===== src/rtl/serial_sched_pkg.sv =====
// Shared types and helpers for the serial lane scheduler.
// The optional trailing parity bit is built only when PARITY_EN is defined.
package serial_sched_pkg;

  // Upper bound on requesters that rr_pick can scan.
  localparam int MAX_REQ = 64;

  // FSM state encoding; PAR is reachable only when the parity bit is built.
  typedef enum logic [1:0] {
    IDLE  = 2'd0,
    LOAD  = 2'd1,
    SHIFT = 2'd2,
    PAR   = 2'd3
  } state_e;

  // Pointer / select width for n requesters (at least 1 bit).
  function automatic int ptr_w(input int n);
    return (n > 1) ? $clog2(n) : 1;
  endfunction

  // Bit counter width for a w-bit frame (at least 1 bit).
  function automatic int cnt_w(input int w);
    return (w > 1) ? $clog2(w) : 1;
  endfunction

  // First set request scanning ptr, ptr+1, ... wrapping modulo n.
  // Returns ptr when nothing is requested; callers gate with any_req.
  function automatic int rr_pick(input logic [MAX_REQ-1:0] req,
                                 input int ptr,
                                 input int n);
    int  idx;
    int  pick;
    bit  found;
    pick  = ptr;
    found = 1'b0;
    for (int i = 0; i < MAX_REQ; i++) begin
      if (i < n) begin
        idx = ptr + i;
        if (idx >= n) idx = idx - n;
        if (!found && req[idx]) begin
          pick  = idx;
          found = 1'b1;
        end
      end
    end
    return pick;
  endfunction

endpackage


===== src/rtl/serial_lane_scheduler_rr_arbiter.sv =====
// Combinational round-robin index selection: the winner is the first active
// request at or after ptr, wrapping modulo NUM_REQ.
module rr_arbiter
  import serial_sched_pkg::*;
#(
  parameter int NUM_REQ = 8,
  parameter int PTR_W   = 3
) (
  input  logic [NUM_REQ-1:0] req,
  input  logic [PTR_W-1:0]   ptr,
  output logic [PTR_W-1:0]   sel,
  output logic               any_req
);

  logic [MAX_REQ-1:0] req_ext;

  // Widen the request vector to the scan width of rr_pick and select.
  always_comb begin
    req_ext = MAX_REQ'(req);
    any_req = |req;
    sel     = PTR_W'(rr_pick(req_ext, int'(ptr), NUM_REQ));
  end

endmodule


===== src/rtl/serial_lane_scheduler.sv =====
// Round-robin scheduler draining NUM_REQ word sources through one
// bit-serial lane, LSB first, with a start marker on the first bit.
// Optional feature: define PARITY_EN to append an even-parity bit per frame.
//
// Handshake: a requester holds req[i] high with data stable until grant[i]
// pulses for one cycle; the word is captured in that cycle and req may drop
// afterwards. Dropping req before the grant cancels the pick without a grant.
module serial_lane_scheduler
  import serial_sched_pkg::*;
#(
  parameter int NUM_REQ = 8,
  parameter int DATA_W  = 16
) (
  input  logic                        clk,
  input  logic                        rst,
  input  logic [NUM_REQ-1:0]          req,
  input  logic [NUM_REQ*DATA_W-1:0]   data,
  output logic [NUM_REQ-1:0]          grant,
  output logic                        ser_out,
  output logic                        ser_valid,
  output logic                        ser_start,
  output logic                        busy,
  output logic [1:0]                  dbg_state
);

  localparam int PTR_W = ptr_w(NUM_REQ);
  localparam int CNT_W = cnt_w(DATA_W);

  localparam logic [1:0] S_IDLE  = IDLE;
  localparam logic [1:0] S_LOAD  = LOAD;
  localparam logic [1:0] S_SHIFT = SHIFT;
`ifdef PARITY_EN
  localparam logic [1:0] S_PAR   = PAR;
`endif

  localparam logic [PTR_W-1:0] LAST_REQ = PTR_W'(NUM_REQ - 1);
  localparam logic [CNT_W-1:0] LAST_BIT = CNT_W'(DATA_W - 1);

  logic [1:0]        state;
  logic [PTR_W-1:0]  rr_ptr;
  logic [PTR_W-1:0]  sel;
  logic [PTR_W-1:0]  pick_sel;
  logic              any_req;
  logic [DATA_W-1:0] shreg;
  logic [CNT_W-1:0]  bit_cnt;
`ifdef PARITY_EN
  logic              par;
`endif

  rr_arbiter #(
    .NUM_REQ (NUM_REQ),
    .PTR_W   (PTR_W)
  ) u_arb (
    .req     (req),
    .ptr     (rr_ptr),
    .sel     (pick_sel),
    .any_req (any_req)
  );

  // FSM, selection latch, shift register, bit counter and parity accumulator.
  always_ff @(posedge clk) begin
    if (rst) begin
      state   <= S_IDLE;
      rr_ptr  <= '0;
      sel     <= '0;
      shreg   <= '0;
      bit_cnt <= '0;
`ifdef PARITY_EN
      par     <= 1'b0;
`endif
    end else begin
      case (state)
        S_IDLE: begin
          if (any_req) begin
            sel   <= pick_sel;
            state <= S_LOAD;
          end
        end
        S_LOAD: begin
          if (req[sel]) begin
            shreg   <= data[int'(sel)*DATA_W +: DATA_W];
            rr_ptr  <= (sel == LAST_REQ) ? '0 : sel + PTR_W'(1);
            bit_cnt <= '0;
`ifdef PARITY_EN
            par     <= 1'b0;
`endif
            state   <= S_SHIFT;
          end else begin
            state <= S_IDLE;
          end
        end
        S_SHIFT: begin
          shreg   <= shreg >> 1;
          bit_cnt <= bit_cnt + CNT_W'(1);
`ifdef PARITY_EN
          par     <= par ^ shreg[0];
          if (bit_cnt == LAST_BIT) state <= S_PAR;
`else
          if (bit_cnt == LAST_BIT) state <= S_IDLE;
`endif
        end
`ifdef PARITY_EN
        S_PAR: state <= S_IDLE;
`endif
        default: state <= S_IDLE;
      endcase
    end
  end

  // Grant is the latched selection qualified by the requester still holding
  // req; the arbitration itself never sits between req and grant.
  always_comb begin
    grant = '0;
    if (state == S_LOAD && req[sel]) grant[sel] = 1'b1;
  end

  // Lane outputs decode from state, shift register, counter and parity flop.
  always_comb begin
    ser_out   = 1'b0;
    ser_valid = 1'b0;
    ser_start = 1'b0;
    if (state == S_SHIFT) begin
      ser_out   = shreg[0];
      ser_valid = 1'b1;
      ser_start = (bit_cnt == '0);
    end
`ifdef PARITY_EN
    else if (state == S_PAR) begin
      ser_out   = par;
      ser_valid = 1'b1;
    end
`endif
  end

  // Status outputs.
  always_comb begin
    busy      = (state != S_IDLE);
    dbg_state = state;
  end

endmodule


===== config.mk =====
export PLATFORM = asap7
export DESIGN_NAME = serial_lane_scheduler
export DESIGN_NICKNAME = d
export VERILOG_FILES = /design/src/rtl/serial_sched_pkg.sv /design/src/rtl/serial_lane_scheduler_rr_arbiter.sv /design/src/rtl/serial_lane_scheduler.sv
export SDC_FILE = /design/constraint.sdc
export NUM_CORES = 1
export LEC_CHECK = 0
export BUFFER_PORTS_ARGS = -buffer_cell BUFx2_ASAP7_75t_R
export CAP_MARGIN = 10
export CORE_MARGIN = 1
export CORE_UTILIZATION = 45
export CORNER = BC
export CTS_CLUSTER_DIAMETER = 30
export DETAILED_ROUTE_END_ITERATION = 16
export PLACE_DENSITY = 0.83
export SLEW_MARGIN = 25
export SYNTH_ARGS = -nofsm -noshare
export SYNTH_HDL_FRONTEND = slang
export SYNTH_HIERARCHICAL = 1
export SYNTH_MINIMUM_KEEP_SIZE = 0
export SYNTH_SLANG_ARGS = --single-unit

===== constraint.sdc =====
# times in ps, capacitances in fF
create_clock -name clk -period 343 [get_ports clk]
set_input_delay 17.15 -clock clk [delete_from_list [all_inputs] [get_ports clk]]
set_output_delay 17.15 -clock clk [all_outputs]
set_load 10 [all_outputs]

======== Word-level counts from Yosys, hierarchy flattened ========
Cells that the tools add are included.
Widths: inputs -> output; s select.
storage, ports and cells
  memories kept ........................... 0
  memory bits (writable) .................. 0
  word-level logic and storage cells ...... 137
  latch bits .............................. 0
  bits in read-only memories .............. 0
  flip-flop bits (word level) ............. 28
cells by class
  multiply operators ...................... 0
  divide/modulo/power cells ............... 0
  add/subtract/negate cells ............... 17
  order comparisons ....................... 18
  reduce and logical (&&, ||, !) cells .... 25
  multiplexer cells ....................... 64
  eq/ne operators ......................... 7
  bitwise logic cells ..................... 0
  shifts and indexed selects .............. 1
operator list
  kind                   count
  $lt 32x8->1 const B    8
  $mux 32                8
  $ge 32x5->1 const B    7
  $sub 32x5->32 const B  7
  $shiftx 128x8->16      1
  $bmux 1 s6             8
  $pmux 16 s2            1
  $mux 1                 28
  $mux 3                 9
  $add 3x3->4 const B    4
  $mux 16                1
  $logic_and 1x1->1      9
  $add 3x2->4 const B    2
  $mux 8                 1
  $pmux 4 s2             1
  $reduce_and 2->1       4
  $reduce_or 8->1        1
  $logic_not 1->1        7
  $mux 2                 3
  $pmux 2 s3             1
  $sub 3x4->5 const B    1
  $add 3x1->4 const B    1
  $add 4x1->4 const B    1
  $eq 4x4->1 const B     1
  other kinds (15)       17

======== Logic depth before layout (Yosys ltp) ========
Gate-level depths: netlist of the first run.
  depth after elaboration ................. 27
  gate-level depth with buffers ........... 12
  mapped depth without buffers ............ 10

======== Modules after synthesis ========
The synthesis of the first run kept the hierarchy.
modules (own cells, without submodules)
  module                 cells an instance  seq. area each (um^2)  area an instance (um^2)  instances
  serial_lane_scheduler  385                8.165                  43.055                   1
  rr_arbiter             125                0.000                  13.457                   1

======== Least setup slack after synthesis of the first run ========
No wires, ideal clock.
  path type ............................... flip-flop to flip-flop
  start point ............................. register rr_ptr[0]
  end point ............................... register sel[1]
  arrival ................................. 248.8 ps
  setup slack ............................. 79.0 ps
  library setup time ...................... 15.2 ps
  stages on the path, launching flop included .. 13
  path buffers ............................ 3
  required time ........................... 327.8 ps
  path through ............................ DFFHQNx1 > INVx1 > BUFx6f > BUFx12f > BUFx6f > OA211x2 > OR4x2 > NAND2x1 > AND4x1 > OR4x1 > OA21x2 > XNOR2x1 > OA211x2
on the way
  cells in the longest elaborated chain, start to end .. 27
  elaborated cells between the ends (all ways) .. 84
  those cells by class .................... 15 x add/sub; 8 x order compare; 47 x mux; 14 x reduce/logical
ends and longest elaborated chain
  element                                                 RTL line                     source
  start, declared                                         serial_lane_scheduler.sv:40  logic [PTR_W-1:0] rr_ptr;
  start signal, assigned                                  serial_lane_scheduler.sv:82  rr_ptr <= (sel == LAST_REQ) ? '0 : sel + PTR_W'(1);
  branches (longest 26 deep; another with $sub 32x5->32)  n/a
  $mux 3 *                                                serial_sched_pkg.sv:40       if (!found && req[idx]) begin
  net pick_sel[1]                                         serial_lane_scheduler.sv:42  logic [PTR_W-1:0] pick_sel;
  end signal, assigned                                    serial_lane_scheduler.sv:75  sel <= pick_sel;
  end, declared                                           serial_lane_scheduler.sv:41  logic [PTR_W-1:0] sel;
Mark *: on every way through the listed nets, which the timed path passes. The select of a mux whose other input is x is not followed.
A chain may end at the register's enable or synchronous reset.

======== Worst setup path in the final report of the first run ========
  start point ............................. register sel[0]
  end point ............................... output grant[5]
on the way
  cells in the longest elaborated chain, start to end .. 5
  elaborated cells between the ends (all ways) .. 9
  those cells by class .................... 2 x order compare; 5 x mux; 2 x reduce/logical
ends and longest elaborated chain
  element                                                                RTL line                      source
  $lt 3x4->1 (implied by the code) / $ge 3x1->1 (equally long branches)  serial_lane_scheduler.sv:114  if (state == S_LOAD && req[sel]) grant[sel] = 1'b1;
  $logic_and 1x1->1 (implied by the code)                                serial_lane_scheduler.sv:114
  $mux 1 (implied by the code)                                           serial_lane_scheduler.sv:114
  $demux 1 s3                                                            serial_lane_scheduler.sv:114
  $mux 8 *                                                               serial_lane_scheduler.sv:114
  end, declared                                                          serial_lane_scheduler.sv:18   output logic [NUM_REQ-1:0] grant,
Mark *: on every way between the ends. The rest lies on a longest branch, timed or not. The select of a mux whose other input is x is not followed.

==> results.txt, run 1 <==
- Yosys warnings: 33
- Once layout is complete, the utilization of the core stands at 0.546.
- The number of different library cells used by synthesis comes to 46.
- Total number of clock tree sinks: 28
- Vias per std cell: 7.48
- Top FF cell, synth: DFFHQNx1_ASAP7_75t_R
- Cell with the most instances after synthesis: NAND2x1_ASAP7_75t_R
- Top cells by area, synth: NAND2x1_ASAP7_75t_R, DFFHQNx1_ASAP7_75t_R, OA211x2_ASAP7_75t_R
- The floorplan step set the die height to 13.2 um.
- By area, the combinational part of the netlist is dominated by compound AO/OA/AOI/OAI gates.
- Post-cts repair resize count: 0
- Fraction of registers with async set/reset: 0
- After clock tree synthesis, the clock-pin slew on the worst setup and hold paths is 22 ps.
* Number of inserted diodes: 0
* Clock root cell: BUFx4_ASAP7_75t_R
- The number of max-slew violations in the final report is 0.
- Max-cap violations in this run came to 0.
- Entering global routing, the biggest net connects 70 pins.
- Setup repair after global routing left no endpoint under its margin.
- Number of H-tree levels: 1
* Static Leak: 42.8 nW
* Buffer count from post-CTS setup fixing: 0
* Synth Net Count: about 650
- Critical path data arrival time: 288 ps
* Buffers and inverters on the worst path: 2
- TritonCTS built the clock tree.
- For this run, design rule violations remaining after detail routing come to 0.
- The die covers 174 sq um.
* Number of buffers inserted during clock tree synthesis: 3
- CP Cell Sequence: INVx2 -> OA211x2 -> AO211x2 -> AND2x2 -> AND4x1 -> BUFx2
* Source-to-sink clock delay at the later pin of the worst-skew pair: 42 ps
* Post-synthesis adder-cell area fraction: 0
* Syn Inst Count: 510
- # nets final: 772
- The slowest stage of the critical path belongs to the cell DFFHQNx2_ASAP7_75t_R.
- Number of setup violations in the final report: 0
* Final estimated routing congestion in global placement: 0.566
- The cell family contributing the most delay on the critical path is flip-flops.
- Type of element capturing the critical path: output pin
* Total Routing Usage GR: 0.101
- The clock period could shrink to 305 ps.
- Number of buffers added to fix hold violations after cts: 0
- Global-route wire length before repair: 2.34 mm
* Slew at the pin with the worst max-slew slack: 166 ps
- Fraction of layout instances using a drive strength above 1: 0.499
- IO Pins: 152
- Worst Clk Skew: 3.00 ps
- Along the worst path, the maximum fanout reaches 19.
* CP Data Required Time: 326 ps
- For this block, the initial DRC count from the detailed router was between 200 and 250.
- In this run the remaining antenna-violating nets after routing total 0.
- Count of input and output buffers: 151
- Total wire length: 1.48 mm
- Via Count: 5,351
- After global routing the overflow that remains totals 0.
- In the finished design, the share of the clock period the worst path needs comes to 0.888.
- The min-delay analysis places its worst path in the category in2reg.
- The count of endpoints failing hold in the final timing report came to 0.
- Area share of the leading cell type in the synthesized netlist: 0.167
* Final-layout setup total negative slack: 0 ps
- Once detailed placement completed, the half-perimeter wirelength came to 1.21 mm.
- In this run the tightest slew margin relative to its limit is 0.481.
- The worst setup path is of the reg2out kind.
- Initial core utilization: 0.457
- Of the total synthesized cell area, the portion taken by AND, OR, NAND and NOR gates is 0.339.
- Across the VDD grid, the largest voltage drop is 7.14 mV.
* Largest incremental delay on the critical path: 70 ps
- Detailed Routing Iterations Pass 1: 4
- The worst setup path is launched from a flip-flop.
- The fraction of the mapped netlist area in compound gates is 0.392.
- Average cell area after synthesis: 0.111 sq um
* Area of the core region: 124 sq um
- Share of the synthesized netlist area taken by xor and xnor gates: 0.0232
* Cell area after synthesis: 56.5 sq um
- The number of global-route vias before repair is 5,074.
* Post-layout worst setup margin: 38.3 ps
* Pwr/cell area: 20,900 nW/um^2
- Synth Register Bits: 28
- Post-synthesis sequential area ratio: 0.144
- Timing analysis after detailed placement gives a worst setup slack of around 37 ps.
* Area growth from synthesis to final layout: 19.5%
- NAND2x1_ASAP7_75t_R takes more of the synthesized area than any other cell.
* Synth top cells by count: NAND2x1_ASAP7_75t_R, OA211x2_ASAP7_75t_R, INVx1_ASAP7_75t_R
* Average routed wire per standard cell: 2.07 um
- The flow ran to the end, and the final reports show no timing, DRC or antenna violations.
- Buffer depth of the longest clock path: 2
* Chip Width: 13.2 um
- Row generation in the floorplan step produced 41 rows.
- Max Fclk: 3.28 GHz
-- stage by stage --
| stage | area [sq um] | hold slack, ps | total power, mW | std cells |
|---|---|---|---|---|
| final | 67.5 | 10.9 | 1.41 | 715 |
| after global routing | 67.5 | 11.6 | 1.46 | 715 |
| after CTS | 67.5 | 8.79 | 1.40 | 715 |
| after detailed placement | 67.1 | 50.9 | 1.34 | 711 |
| after global placement | 67.1 | 51.3 | 1.32 | 711 |
| after floorplan | 56.5 | 22.8 | 1.24 | 510 |
-- per-layer routing --
layer	wire (um)	part of all wire	track usage	up-vias
M7	0	0	0	-
M6	0	0	0	0
M5	135	0.091	0.0569	0
M4	164	0.11	0.0285	119
M3	681	0.46	0.184	433
M2	500	0.34	0.226	2730
M1	-	-	-	2069
-- where the power goes --
group	internal, mW	switching (mW)
clock network	0.0283	0.0392
registers	0.202	0.0516
logic	0.514	0.573
total	0.744	0.664
-- kinds of logic after synthesis --
group	after synthesis
and+or+nand+nor	206
AOI/OAI and AO/OA	178
buffers and inverters	90
DFF	28
xor gates and xnor gates	8
-- cells in the final DEF, fill, tap and decap left out, drive strengths merged, types with 7 or more instances in the layout --
| cell type | synthesis | routed |
|---|---|---|
| AND2 | 15 | 15 |
| AND4 | 11 | 11 |
| AO21 | 23 | 23 |
| AO33 | 14 | 14 |
| AOI21 | 20 | 20 |
| AOI211 | 17 | 17 |
| BUF | 39 | 162 |
| DFFHQN | 28 | 28 |
| INV | 51 | 51 |
| NAND2 | 113 | 113 |
| NOR2 | 9 | 9 |
| OA21 | 7 | 7 |
| OA211 | 61 | 61 |
| OAI21 | 21 | 21 |
| OR2 | 24 | 24 |
| OR3 | 21 | 21 |
| XNOR2 | 7 | 7 |
-- path summary, 6_finish.rpt --
| kind | end | depth (start not counted) | slack [ps] | startpoint |
|---|---|---|---|---|
| setup / recovery | grant[5] | 6 | 38 | sel[0] |
| hold / removal | bit_cnt[3] | 2 | 11 | rst |
| setup reg to reg | sel[0] | 10 | 39 | rr_ptr[1] |
| hold reg to reg | shreg[15] | 2 | 52 | shreg[15] |
-- final cells by class --
class / instances / area [sq um]
repair buffers: 158 / 11.6
well taps: 82 / 2.39
clock buffers: 4 / 0.423
multi-input cells: 392 / 42.6
fillers: 644 / 56.2
flip-flops and latches: 28 / 8.18
inverters: 51 / 2.29
-- registers in the layout, indices dropped and copies added (netlist names) --
name,cells
bit_cnt,4
dbg_state,2
rr_ptr,3
sel,3
shreg,16
-- worst register-to-register path, stage delays in order, from the launching register on --
cell and delay (ps):
DFFHQNx1_ASAP7_75t_R 37, INVx1_ASAP7_75t_R 32, INVx1_ASAP7_75t_R 39, OA211x2_ASAP7_75t_R 45
OR3x2_ASAP7_75t_R 32, AND4x2_ASAP7_75t_R 21, AND2x4_ASAP7_75t_R 17, AND5x2_ASAP7_75t_R 21
AOI211x1_ASAP7_75t_R 16, XNOR2x1_ASAP7_75t_R 17, OA211x2_ASAP7_75t_R 21
Power figures use the tool's default switching activity.
==> inputs of run 2 (changes only) <==
--- a/config.mk
+++ b/config.mk
@@ -12,7 +12,7 @@
 export CORNER = BC
 export CTS_CLUSTER_DIAMETER = 30
 export DETAILED_ROUTE_END_ITERATION = 16
-export PLACE_DENSITY = 0.83
+export PLACE_DENSITY = 0.79
 export SLEW_MARGIN = 25
 export SYNTH_ARGS = -nofsm -noshare
 export SYNTH_HDL_FRONTEND = slang
==> results.txt, run 2 (synthesized netlist as in run 1, its figures left out) <==
* Reg2Reg Depth: 11
- Chip Width: 13.2 um
- Clock tree synthesis inserted a total of 3 buffers.
- Flip-flop count of the largest register after layout: 16
* Register with the highest flop count: shreg
* Max Fclk: 3.40 GHz
- For this run, the total global-route usage over all layers was measured as 0.0994.
- M4 Wirelength: 143 um
- HPWL after DPL: between 1 and 1.5 mm
* Top fanout value on the critical path: 25
* Buffer count from post-CTS setup fixing: 0
- Total wire length: 1.46 mm
- TritonCTS built the clock tree.
- In the final design database the tool counted 774 nets.
* Number of DRC markers after the initial detailed-route iteration: 156
- Critical path data arrival time: 277 ps
- Of the available clock period, the critical path in the final layout requires 0.858.
- Clock transition time at the flip-flop clock pins of the worst setup and hold paths: between 20 and 25 ps
- The library cell used most frequently in the layout, excluding fill and tap cells, is BUFx2_ASAP7_75t_R.
- Once detail routing completed, the nets flagged for antenna violations numbered 0.
- After detailed routing, the number of remaining DRC violations is 0.
* Startpoint-to-endpoint class of the critical path: reg2out
* End of the critical path: grant[5]
- Unrepaired setup endpoints after global routing: no
- The longest clock path from root to sink contains 2 buffers.
* Logic pwr share: 0.782
- Timing analysis after detailed placement gives a worst setup slack of 54.7 ps.
- Total net switching power: 662 uW
* Area growth from synthesis to final layout: 19.9%
- Final Non-Filler Cells: 717
- Top library cells by usage in the layout, fill and taps aside: BUFx2_ASAP7_75t_R, NAND2x1_ASAP7_75t_R, OA211x2_ASAP7_75t_R
* Final-layout setup total negative slack: 0 ps
- In this run the number of H-tree levels came out at 1.
* Storage element area: between 8 and 9 sq um
- Source-to-sink clock delay at the later pin of the worst-skew pair: between 40 and 50 ps
- The internal power of the cells totals 757 uW.
- Tracing the worst setup path back leads to its startpoint at sel[1].
- Length of routed wiring on M2: 522 um
- The die is 13.2 um tall.
- Summed over all cells, the static leakage comes to 43.1 nW.
- Power spread over the standard cell area amounts to 20,900 nW/um^2.
- CP Data Required Time: 326 ps
* Final number of max-transition violations: 0
- IO Pins: between 150 and 200
* Type of element capturing the critical path: output pin
- Clock share of power: 0.049
- Total number of clock tree sinks: 28
* Vias per std cell: 7.38
- Count of endpoints failing hold in the final timing report: 0
* Net Sw Frac: 0.467
* Initial core utilization: 0.457
* Fraction of layout instances using a drive strength above 1: 0.501
- The run finished with clean final reports.
- The repair_antennas step left the layout with diodes totalling 0.
- The floorplan step defined a die boundary enclosing 174 sq um.
* Site row count: 41
* Flop pwr share: 0.170
- Worst Clk Skew: 2.27 ps
* Number of buffers added to fix hold violations after cts: 0
* Source of the worst register-to-register timing path: rr_ptr[0]
* Tightest slew margin relative to the limit: 0.247
- Entering global routing, the biggest net connects just over 80 pins.
* Count of input and output buffers: 151
* Area of the core region: ~120 sq um
* Final estimated routing congestion in global placement: 0.555
* Layout fillers: 648
- Shortest period the worst path allows: 294 ps
- After detailed routing, the average wire length per cell comes to approximately 2 um.
* Via count of the first global-routing pass: 5,120
- The worst register-to-register path has a setup slack of 56 ps.
- M3 wirelength from detailed routing: 680 um
- Post-layout worst setup margin: 48.6 ps
* Inst Count DP: 713
- The largest registers in the layout are shreg: 16 flops, bit_cnt: 4 flops.
- Detailed routing inserted a total of 5,293 vias.
* Max-cap violations: 0
- In this run the critical register-to-register path is captured at sel[1].
* Detailed Routing Iterations Pass 1: 4
* Clock root cell: BUFx4_ASAP7_75t_R
- STA classifies the critical path startpoint as a flip-flop.
- The path class of the tightest hold or removal check is in2reg.
* IR Drop Worst-Case VDD: roughly 6.9 mV
* Post-cts repair resize count: 0
- Slew at the pin with the worst max-slew slack: 241 ps
* Total overflow reported by the global router: 0
- Number of setup violations in the final report: 0
- In the final layout, the multi-input gates occupy 42.6 sq um.
* Final Core Density: 0.547
- The first global-routing pass estimated approximately 2.3 mm of wire.
## run 2: cell count changes in the layout (fill, tap and decap cells not counted), sizes merged
cell	previous run	this run
BUF	162	164
## run 2: layout make-up
class | instances | area share
Timing Repair Buffer | 160 | 0.175
Sequential cell | 28 | 0.121
Tap cell | 82 | 0.0353
Clock buffer | 4 | 0.00624
Inverter | 51 | 0.0338
Multi-Input combinational cell | 392 | 0.629
## run 2: worst min path at each step
stage	startpoint	to	slack (ps)	cells after the start
after floorplan	rst	bit_cnt[0]	23	2
final	rst	dbg_state[1]	9	2
after detailed placement	shreg[15]	shreg[15]	51	2
after global placement	shreg[15]	shreg[15]	52	2
after global routing	rst	dbg_state[1]	12	2
after CTS	rst	shreg[15]	7	2
## run 2: stage by stage
| stage | cell area [sq um] | hold slack (ps) | total power [mW] |
|---|---|---|---|
| after global placement | 67.3 | 51.7 | 1.32 |
| after CTS | 67.7 | 7.48 | 1.40 |
| after floorplan | 56.5 | 22.8 | 1.24 |
| after global routing | 67.7 | 11.8 | 1.46 |
| after detailed placement | 67.3 | 51.3 | 1.34 |
| final | 67.7 | 9.06 | 1.42 |
## run 2: worst max-delay path: stages, from the launching register on
cell                  delay, ps
DFFHQNx1_ASAP7_75t_R         55
BUFx3_ASAP7_75t_R            36
AO211x2_ASAP7_75t_R          52
AND2x2_ASAP7_75t_R           31
AND4x1_ASAP7_75t_R           24
BUFx2_ASAP7_75t_R            27
## run 2: power groups by stage
stage               combinational [mW]  sequential, mW  clock, mW
global route                      1.15           0.243     0.0714
global placement                  1.08           0.246          0
CTS                               1.09           0.241     0.0682
detailed placement                1.09           0.246          0
finish                            1.11           0.241     0.0689
floorplan                        0.998           0.241          0
## run 2: routing by layer
| layer | track usage | vias to the layer above | share of wire |
|---|---|---|---|
| M1 | - | 2072 | - |
| M2 | 0.224 | 2737 | 0.36 |
| M3 | 0.186 | 369 | 0.47 |
| M4 | 0.0307 | 115 | 0.098 |
| M5 | 0.0480 | 0 | 0.079 |
| M6 | 0 | 0 | 0 |
| M7 | 0 | - | 0 |
==> inputs of run 3 (changes only) <==
--- a/config.mk
+++ b/config.mk
@@ -13,6 +13,7 @@
 export CTS_CLUSTER_DIAMETER = 30
 export DETAILED_ROUTE_END_ITERATION = 16
 export PLACE_DENSITY = 0.79
+export REMOVE_ABC_BUFFERS = 1
 export SLEW_MARGIN = 25
 export SYNTH_ARGS = -nofsm -noshare
 export SYNTH_HDL_FRONTEND = slang
==> results.txt, run 3 (synthesized netlist as in run 1, its figures left out) <==
- # nets final: 774
- Top fanout value on the critical path: 17
- The run finished with clean final reports.
* Post-layout worst setup margin: 34.0 ps
- The number of global-route vias before repair was 5,300.
* Fraction of layout instances using a drive strength above 1: 0.501
- Clock transition time at the flip-flop clock pins of the worst setup and hold paths: 21 ps
* Die Area: 174 sq um
- Critical path startpoint category: flip-flop
* Top library cells by usage in the layout, fill and taps aside: BUFx2_ASAP7_75t_R, NAND2x1_ASAP7_75t_R, OA211x2_ASAP7_75t_R
- Beginning of the critical path: sel[1]
* Register with the highest flop count: shreg
- The count of endpoints failing hold in the final timing report is 0.
* Flip-flop count of the largest register after layout: 16
- Hold wc startpoint: rst
- The pre-antenna-repair detailed-routing pass consisted of 4 iterations.
- IR Drop Worst-Case VDD: between 6 and 7 mV
- Worst hold margin: 10.5 ps
- Largest net degree at the start of global routing: 49
* Number of DRC markers after the initial detailed-route iteration: 109
* Area growth from synthesis to final layout: 19.9%
* Post-cts repair resize count: 0
* Number of H-tree levels: 1
- Vias per std cell: 7.24
- Between clock sinks in the finished design, the worst skew comes to 2.43 ps.
- Dividing the detail-routed wire length by the instance count gives between 1.5 and 2 um.
- Total overflow reported by the global router: 0
* Slew at the pin with the worst max-slew slack: 166 ps
- Clock tree synthesis selected as its root buffer the cell BUFx4_ASAP7_75t_R.
- The die is 13.2 um tall.
- The later pin in the worst-skew pair is clocked with a latency of 41 ps.
- HPWL after DPL: 1.10 mm
* Max Fclk: 3.24 GHz
* Largest incremental delay on the critical path: 62 ps
- In the final layout, the registers with the most flip-flops are shreg: 16 flops, bit_cnt: 4 flops.
- The min-delay analysis places its worst path in the category in2reg.
* Tightest slew margin relative to the limit: 0.482
- Fin crit share: 0.901
* Length of routed wiring on M2: 506 um
* IO Pins: ~150
- Total Routing Usage GR: 0.0934
- Static Leak: 43.1 nW
- Shortest period the worst path allows: 309 ps
* Final number of max-transition violations: 0
- Global-route wire length before repair: about 2.2 mm
* TritonCTS clock tree: done
- CP Data Required Time: 326 ps
- After detailed routing, the M4 layer carries 121 um of wire.
- In this run the core area contains 41 standard-cell rows.
* Chip Width: between 10 and 15 um
* Critical path data arrival time: a little under 300 ps
- Fill cells in the final layout number 665.
* Pwr/cell area: 20,600 nW/um^2
* Unrepaired setup endpoints after global routing: no
* Number of cells on the worst hold path: 2
- Most used cell, CP: AND2x2_ASAP7_75t_R
* CP Cell Sequence: BUFx3 -> AND2x2 -> AOI221x1 -> AND2x2 -> AND4x1 -> BUFx2
- Once detail routing completed, the nets flagged for antenna violations numbered 0.
- CTS saw 28 sinks.
* Buffer count from post-CTS setup fixing: 0
- Max-cap violations: 0
* Area of the core region: 124 sq um
- Type of element capturing the critical path: output pin
- DRC errors left: 0
* Count of input and output buffers: 151
- Timing analysis after detailed placement gives a worst setup slack of 58.4 ps.
- Via Count: 5,190
- The largest individual stage delay along the critical path comes from the cell DFFHQNx1_ASAP7_75t_R.
- The longest clock path from root to sink contains 2 buffers.
- Summed over all layers, the routed wires come to 1.37 mm.
* Source of the worst register-to-register timing path: rr_ptr[0]
* Number of buffers inserted during clock tree synthesis: 3
* Number of buffers added to fix hold violations after cts: 0
* M3 wirelength from detailed routing: around 650 um
* Number of setup violations in the final report: 0
- Initial core utilization: 0.457
- Startpoint-to-endpoint class of the critical path: reg2out
- Number of inserted diodes: 0
* Leading cell type in the layout, fill and taps excluded: BUFx2_ASAP7_75t_R
- The congestion estimate from routability-driven global placement came to 0.571.
- Counting cells, the worst reg-to-reg path comes to 11.
run 3: changes by cell type in the layout (fill, tap and decap cells not counted):
cell | before | now
BUFx6f_ASAP7_75t_R | 1 | 2
BUFx3_ASAP7_75t_R | 8 | 7
BUFx2_ASAP7_75t_R | 151 | 152
BUFx4f_ASAP7_75t_R | 1 | 0
run 3: where the power goes:
group	leakage (nW)	internal [mW]	switching [mW]
Combinational	38.3	0.515	0.564
Sequential	4.59	0.202	0.0549
Clock	0.272	0.0250	0.0369
run 3: worst max-delay path, delay by kind of cell (launching register included):
family	cells	cell delay (ps)
simple gates	3	86
compound gates	1	41
flops	1	62
buf+inv	2	56
run 3: layout make-up:
class	count	area, sq um	share of cell area
multi-input combinational	392	42.6	0.629
timing repair buffer	160	11.9	0.176
clock buffer	4	0.379	0.00560
tap	82	2.39	0.0353
inverter	51	2.29	0.0338
sequential	28	8.18	0.121
run 3: final timing paths:
kind,to,slack [ps]
setup / recovery,grant[4],34
hold / removal,shreg[15],11
setup reg to reg,sel[1],57
hold reg to reg,shreg[15],52
run 3: routing by layer:
metal  global-route usage  part of all wire
M5                 0.0410             0.065
M2                  0.202              0.37
M7                      0                 0
M6                      0                 0
M3                  0.189              0.48
M4                 0.0233             0.088
run 3: through the flow:
stage                     instances  instance area (sq um)  total power [mW]  utilization  setup TNS, ps
after detailed placement        713                   67.4              1.33        0.544              0
after CTS                       717                   67.8              1.39        0.548              0
after global routing            717                   67.8              1.45        0.548              0
after global placement          713                   67.4              1.32        0.544              0
final                           717                   67.8              1.40        0.548              0
after floorplan                 471                   53.1              1.22            -          -8265
